$ cat src/rtl/serial_sched.sv
`default_nettype none
// ============================================================================
//  Module      : serial_sched
//  Description : Round-robin arbiter feeding an LSB-first serializer with a
//                prescaled bit strobe and first-bit frame marker.
//  Revision    : 1.0 - initial release
// ============================================================================
module serial_sched #(
    parameter int p_width = 8,
    parameter int p_ports = 4,
    parameter int p_div   = 4
) (
    input  logic                       i_clk,
    input  logic                       i_rst,
    input  logic [p_ports-1:0]         i_req,
    input  logic [p_ports*p_width-1:0] i_dat,
    output logic [p_ports-1:0]         o_ack,
    output logic                       o_val,
    output logic                       o_stp,
    output logic                       o_frm,
    output logic [$clog2(p_ports)-1:0] o_src,
    output logic                       o_bsy
);

    localparam int c_sw = $clog2(p_ports);
    localparam int c_cw = (p_div > 1) ? $clog2(p_div) : 1;
    localparam int c_bw = $clog2(p_width);

    localparam logic [c_sw-1:0] c_port_last = c_sw'(p_ports - 1);
    localparam logic [c_bw-1:0] c_bit_last  = c_bw'(p_width - 1);
    // Strobe is registered, so it is armed one count before the last.
    localparam logic [c_cw-1:0] c_div_pre   = c_cw'((p_div > 1) ? (p_div - 2) : 0);
    localparam logic            c_div_one   = (p_div == 1);

    typedef enum logic [0:0] {
        ST_IDLE  = 1'b0,
        ST_SHIFT = 1'b1
    } state_t;

    state_t             r_state;
    logic [c_sw-1:0]    r_last;
    logic [c_sw-1:0]    r_src;
    logic [p_ports-1:0] r_ack;
    logic               r_stp;
    logic               r_frm;
    logic               r_bsy;
    logic [c_cw-1:0]    r_cnt;
    logic [c_bw-1:0]    r_bit;
    logic [p_width-1:0] r_sh;

    logic [p_width-1:0] w_dat [p_ports];
    logic               w_gnt_vld;
    logic [c_sw-1:0]    w_gnt_idx;
    logic [c_sw-1:0]    w_cand;
    logic [p_ports-1:0] w_gnt_oh;

    generate
        for (genvar k = 0; k < p_ports; k++) begin : g_port
            assign w_dat[k]    = i_dat[k*p_width +: p_width];
            assign w_gnt_oh[k] = w_gnt_vld && (w_gnt_idx == c_sw'(k));
        end
    endgenerate

    // Walk from the farthest candidate to the nearest so the port just after
    // the last grant is the one left standing.
    always_comb begin
        w_gnt_vld = 1'b0;
        w_gnt_idx = '0;
        w_cand    = '0;
        for (int i = p_ports; i >= 1; i--) begin
            w_cand = c_sw'((int'(r_last) + i) % p_ports);
            if (i_req[w_cand]) begin
                w_gnt_vld = 1'b1;
                w_gnt_idx = w_cand;
            end
        end
    end

    always_ff @(posedge i_clk) begin
        if (i_rst) begin
            r_state <= ST_IDLE;
            r_last  <= c_port_last;
            r_src   <= '0;
            r_ack   <= '0;
            r_stp   <= 1'b0;
            r_frm   <= 1'b0;
            r_bsy   <= 1'b0;
            r_cnt   <= '0;
            r_bit   <= '0;
            r_sh    <= '0;
        end else begin
            r_ack <= '0;
            case (r_state)
                ST_IDLE: begin
                    if (w_gnt_vld) begin
                        r_state <= ST_SHIFT;
                        r_last  <= w_gnt_idx;
                        r_src   <= w_gnt_idx;
                        r_ack   <= w_gnt_oh;
                        r_bsy   <= 1'b1;
                        r_sh    <= w_dat[w_gnt_idx];
                        r_cnt   <= '0;
                        r_bit   <= '0;
                        r_stp   <= c_div_one;
                        r_frm   <= c_div_one;
                    end
                end
                ST_SHIFT: begin
                    if (r_stp) begin
                        r_sh  <= r_sh >> 1;
                        r_cnt <= '0;
                        r_frm <= 1'b0;
                        if (r_bit == c_bit_last) begin
                            r_state <= ST_IDLE;
                            r_bsy   <= 1'b0;
                            r_stp   <= 1'b0;
                            r_bit   <= '0;
                        end else begin
                            r_bit <= r_bit + 1'b1;
                            r_stp <= c_div_one;
                        end
                    end else begin
                        r_cnt <= r_cnt + 1'b1;
                        r_stp <= (r_cnt == c_div_pre);
                        r_frm <= (r_cnt == c_div_pre) && (r_bit == '0);
                    end
                end
                default: r_state <= ST_IDLE;
            endcase
        end
    end

    // The shift register drains to zero, so bit 0 is also 0 once idle.
    assign o_val = r_sh[0];
    assign o_ack = r_ack;
    assign o_stp = r_stp;
    assign o_frm = r_frm;
    assign o_src = r_src;
    assign o_bsy = r_bsy;

endmodule
`default_nettype wire
$ cat config.mk
export PLATFORM = ihp-sg13g2
export DESIGN_NAME = serial_sched
export DESIGN_NICKNAME = d
export VERILOG_FILES = /design/src/rtl/serial_sched.sv
export SDC_FILE = /design/constraint.sdc
export NUM_CORES = 1
export LEC_CHECK = 0
export BUFFER_PORTS_ARGS = -buffer_cell sg13g2_buf_2
export CORE_MARGIN = 24
export CORE_UTILIZATION = 35
export CTS_BUF_LIST = sg13g2_buf_4 sg13g2_buf_8 sg13g2_buf_16
export CTS_CLUSTER_DIAMETER = 50
export DETAILED_ROUTE_END_ITERATION = 10
export PLACE_DENSITY_LB_ADDON = 0.08
export SETUP_SLACK_MARGIN = 0.1
export SLEW_MARGIN = 20
export SYNTH_ARGS = -nofsm -noshare
export SYNTH_HDL_FRONTEND = slang
export SYNTH_SLANG_ARGS = --single-unit
export TNS_END_PERCENT = 20
$ cat constraint.sdc
create_clock -name i_clk -period 1.6 [get_ports i_clk]
set_input_delay 0.08 -clock i_clk [delete_from_list [all_inputs] [get_ports i_clk]]
set_output_delay 0.08 -clock i_clk [all_outputs]
set_load 0.05 [all_outputs]
# ---- Word level (Yosys, flattened, before mapping)
# Cells that the tools add are included.
dict set report word_totals {
  reg_bits 25
  inputBits 38
  output_inout_bits 10
  wordCells 85
}
dict set report op_classes {
  n_lt_le_gt_ge 5
  n_reduce_logical 11
  n_eq_ne 8
  mux 42
  bitwise 3
  n_addsub 6
}
# op count
set ops {}
lappend ops {{2-to-1 mux 8 bit} 4}
lappend ops {{2-to-1 mux 1 bit} 17}
lappend ops {{binary-select mux 8 bit (select 2 bit)} 1}
lappend ops {{one-hot mux 8 bit (2 select lines)} 1}
lappend ops {{< comparator 2 x 3 -> 1 bit, second input constant} 4}
lappend ops {{2-to-1 mux 2 bit} 6}
lappend ops {{2-to-1 mux 3 bit} 3}
lappend ops {{binary-select mux 1 bit (select 2 bit)} 4}
lappend ops {{one-hot mux 1 bit (2 select lines)} 4}
lappend ops {{adder 2 x 1 -> 2 bit, second input constant} 3}
lappend ops {{== test 2 bit, second input constant} 3}
lappend ops {{one-hot mux 3 bit (2 select lines)} 1}
lappend ops {{logical AND 1 bit} 5}
lappend ops {{adder 2 bit, second input constant} 2}
lappend ops {{!= test 2 x 1 -> 1 bit, second input constant} 2}
lappend ops {{one-hot mux 2 bit (2 select lines)} 1}
lappend ops {{AND reduction 2 bit} 2}
lappend ops {{adder 3 x 1 -> 3 bit, second input constant} 1}
lappend ops {{== test 3 bit, second input constant} 1}
lappend ops {{>= comparator 3 bit, second input constant} 1}
lappend ops {{zero test 3 bit} 1}
lappend ops {{NOT 2 -> 3 bit} 1}
lappend ops {{AND reduction 3 bit} 1}
lappend ops {{OR reduction 3 bit} 1}
lappend ops {{4 further kinds} 5}

# ---- Longest topological paths before layout
dict set report logic_depth {
  word_depth 13
  ltp_mapped 8
  mapped_depth_nobuf 5
}

# ---- Worst setup path after synthesis
# Ideal clock, no wire load.
dict set report synth_path {
  path_type {register to register}
  start {register r_last[1]}
  end {register r_sh[4]}
  setup_time_ns 0.139
  n_path_buf 2
  setup_slack_ns 0.409
  path_stages_with_launch 8
  required_ns 1.461
  period_less_slack_ns 1.191
  arrival_ns 1.053
  cell_sequence {dfrbpq_1 > buf_8 > nand2b_1 > a21o_2 > a221oi_1 > buf_2 > mux2_1 > a221oi_1}
}
dict set report synth_via {
  elab_chain_cells 13
  word_cells_on_any_way 28
  cone_classes {4 x add/sub; 1 x eq/ne; 21 x mux; 1 x bitwise; 1 x reduce/logical}
}
# item line
set synth_rtl {}
lappend synth_rtl {{from (decl)} 41} ;# logic [c_sw-1:0] r_last;
lappend synth_rtl {{from (signal assigned)} 82} ;# r_last <= c_port_last;
lappend synth_rtl {{from (signal assigned)} 97} ;# r_last <= w_gnt_idx;
lappend synth_rtl {{adder 2 x 1 -> 2 bit} 71} ;# w_cand = c_sw'((int'(r_last) + i) % p_ports);
lappend synth_rtl {{binary-select mux 1 bit (select 2 bit)} 72} ;# if (i_req[w_cand]) begin
lappend synth_rtl {{2-to-1 mux 1 bit (not written as such)} 72}
lappend synth_rtl {{2-to-1 mux 2 bit (4 in a row)} 72}
lappend synth_rtl {{NOT 2 -> 3 bit (not written as such)} 101} ;# r_sh <= w_dat[w_gnt_idx];
lappend synth_rtl {{binary-select mux 8 bit (select 2 bit)} 101}
lappend synth_rtl {{2-to-1 mux 8 bit (not written as such) (2 in a row)} 101}
lappend synth_rtl {{2-to-1 mux 8 bit} 95} ;# if (w_gnt_vld) begin
lappend synth_rtl {{one-hot mux 8 bit (2 select lines)} 93} ;# case (r_state)
lappend synth_rtl {{to (signal assigned)} 101}
lappend synth_rtl {{to (signal assigned)} 110} ;# r_sh <= r_sh >> 1;
lappend synth_rtl {{to (decl)} 49} ;# logic [p_width-1:0] r_sh;
# Parallel ways exist; a longest one is shown, timed or not. The select of a mux whose other input is x is not followed.
# A chain may end at the register's enable or synchronous reset.

# ---- Final worst setup path
dict set report layout_path {
  start {register r_last[1]}
  end {register r_sh[6]}
}
# Same word-level chain as after synthesis.

==> impl_metrics.json <==
{
  "area_delta_synth_final_pct": 20.41,
  "fin_skew_ps": 0.5376,
  "ys_seq_area_share_pct": 39.25,
  "grt_usage_pct": 4.952,
  "endpoint_kind": "flop",
  "syn-mean-instance-area_um2": 14.93,
  "gp_congestion": 0.5098,
  "ys_ff_latch": 25,
  "start_kind": "flop",
  "hold_viol": 0,
  "leakage_nw": 308.7,
  "powerDensity_nw_per_um2": 425.4,
  "max_clock_freq_mhz": 746.1,
  "ir_worst_vdd_mv": 3.086,
  "first_pass_iters": 4,
  "critical_path_class": "flop to flop",
  "antenna_cells": 0,
  "cap_violations": 0,
  "hold_class": "input pin to flop",
  "vias": 1705,
  "drv_slew": 0,
  "holdWs_ps": 116.6,
  "syn_area_um2": 3121,
  "hold_buffers": 0,
  "grt_pass1_vias": 1825,
  "slew_headroom_pct": 87.19,
  "cts_tree": "built",
  "wl_per_cell_um": 24.90,
  "clock-sinks": 25,
  "fin_crit_sh_pct": 83.77,
  "dp_slack_ps": 210.0,
  "place_hpwl_um": 5997,
  "drt_wl_total_um": 7247,
  "r2r-start": "r_last[1]$_SDFFE_PP1P_",
  "h-tree-depth": 2,
  "route.detailed.drc": 0,
  "slowest_delay_ps": 220,
  "rr_worst_depth": 6,
  "drive_gt1_share_pct": 20.62,
  "rows": 24,
  "grt_start_max_net_pins": 9,
  "ant_nets": 0,
  "holdPathStages": 3,
  "gr-total-overflow": 0,
  "fillers": 563,
  "synthCells": 209,
  "dieHeight_um": 142.4,
  "worst_slew_pin_slew_ps": 321.1,
  "final_cell_mix": "48 x buf_2, 25 x dfrbpq_1, 25 x tiehi, 23 x o21ai_1, 22 x inv_1",
  "yosys_warnings": 1,
  "io_buffers": 47,
  "worst-path-max-fanout": 8,
  "worst_slack_ps": 259.7,
  "r2r_slack_ps": 260,
  "setup_viol": 0,
  "regArea_um2": 1225,
  "avgViaCountPerCell": 5.859,
  "fin_nets": 328,
  "cts_max_path_buffers": 2,
  "endpoint": "r_sh[6]$_SDFFE_PP0P_",
  "die_x_um": 142.4,
  "final_area_um2": 3758,
  "tns_ps": 0,
  "cp_data_required_time_ps": 1650,
  "antenna_found_initial": 0,
  "crit_arrival_ps": 1390,
  "period_needed_ps": 1340,
  "critPathSlowestCell": "dfrbpq_1",
  "fp.coreArea_um2": 8535,
  "outcome": "completed",
  "path_clk_slew_ps": 50,
  "grt_pass1_wl_um": 11220,
  "crit_chain": "buf_1 -> mux2_1 -> a221oi_1 -> buf_2 -> mux2_1 -> a221oi_1",
  "insertion_delay_ps": 190,
  "final_common_cell": "buf_2",
  "post_dp_cell_area_um2": 3667,
  "start_util_pct": 36.56,
  "ios": 48,
  "cts_root_buf": "buf_4",
  "cts_made_buffers": 5,
  "synthFlopType": "dfrbpq_1",
  "p_total_mw": 1.598,
  "taps": 0,
  "drv_fanout": 0,
  "rsz0062_at_grt": "false",
  "startpoint": "r_last[1]$_SDFFE_PP1P_",
  "drt_iter0_markers": 89,
  "synth.distinct_cells": 31,
  "die_area_um2": 20280,
  "reg2reg_to": "r_sh[6]$_SDFFE_PP0P_",
  "multi_input_area_um2": 1615
}
-- per-layer routing --
layer / vias to the layer above / wire [µm] / global-route usage [%] / part of all wire (%)
Metal1: 926 / - / - / -
Metal2: 763 / 3508 / 11.28 / 48
Metal3: 16 / 3651 / 8.782 / 50
Metal4: 0 / 87 / 0 / 1.2
Metal5: - / 0 / 0 / 0
-- state kept, by name, indices dropped and copies added, names as in the netlist --
name     count
o_bsy        1
o_stp        1
r_last       2
o_frm        1
r_sh         8
o_ack        4
o_src        2
r_bit        3
r_state      1
r_cnt        2
-- cells in the mapped netlist (2+ instances only) --
library cell  number  area, µm²
dfrbpq_1          25       1225
o21ai_1           23      208.7
inv_1             19      103.4
a221oi_1          18      261.3
nand4_1           14      152.4
a21oi_1           12      108.9
nor2_1            12      87.09
a21o_1            11      139.7
nand2_1           11      79.83
nor2b_1            7      63.50
a22oi_1            6      65.09
mux2_1             6      108.9
nor3_1             5      45.36
and2_1             4      36.29
and3_1             4      50.80
buf_1              4      29.03
nand2b_1           4      36.29
buf_2              3      27.22
buf_4              3      43.55
buf_8              3      70.76
nand3_1            3      27.22
nand3b_1           2      25.40
or2_2              2      21.77
-- cell type report --
class / instances / share of cell area, %
tie cells: 25 / 4.829
inverters: 19 / 2.752
clock buffers: 5 / 1.931
multi-input cells: 151 / 42.97
repair buffers: 63 / 14.49
clock inverters: 3 / 0.4346
flip-flops and latches: 25 / 32.59
-- stage by stage --
| stage | instances | util, % |
|---|---|---|
| finish | 291 | 44.03 |
| global route | 291 | 44.03 |
| CTS | 291 | 44.01 |
| detailed placement | 283 | 42.96 |
| global placement | 283 | 42.96 |
| floorplan | 233 | - |
-- what timing repair did --
action	4_1_cts	5_1_grt
setup buffers	0	0
endpoints found under the setup margin	0	2
resized for setup	0	1
-- worst min-delay path by stage --
stage               slack, ps                   end               start
CTS                       110  r_sh[0]$_SDFFE_PP0P_           i_dat[16]
finish                    120  r_sh[1]$_SDFFE_PP0P_           i_dat[25]
floorplan                 230  r_sh[7]$_SDFFE_PP0P_           i_dat[31]
detailed placement        290    o_frm$_SDFFE_PP0P_  o_frm$_SDFFE_PP0P_
global route              110  r_sh[1]$_SDFFE_PP0P_           i_dat[25]
global placement          290    o_frm$_SDFFE_PP0P_  o_frm$_SDFFE_PP0P_
-- critical path: cells and delay by family (launching register included) --
| family | cells | cell delay [ps] |
|---|---|---|
| mux | 2 | 390 |
| buf+inv | 2 | 310 |
| compound gates | 2 | 270 |
| flops | 1 | 220 |
-- logic make-up after synthesis --
kind of cell / Yosys count / share of synthesized area, %
and+or+nand+nor: 73 / 22.21
other: 1 / 0.2326
muxes: 6 / 3.489
buffers and inverters: 32 / 8.780
AOI/OAI and AO/OA: 72 / 26.04
DFF: 25 / 39.25
-- where the power goes --
| part | internal (mW) | switching, mW | total (mW) |
|---|---|---|---|
| combinational | 0.149 | 0.233 | 0.382 |
| clock | 0.121 | 0.138 | 0.259 |
| sequential | 0.926 | 0.0313 | 0.957 |
| total | 1.20 | 0.402 | 1.60 |
Note: power is estimated with default switching activity, not from simulation.
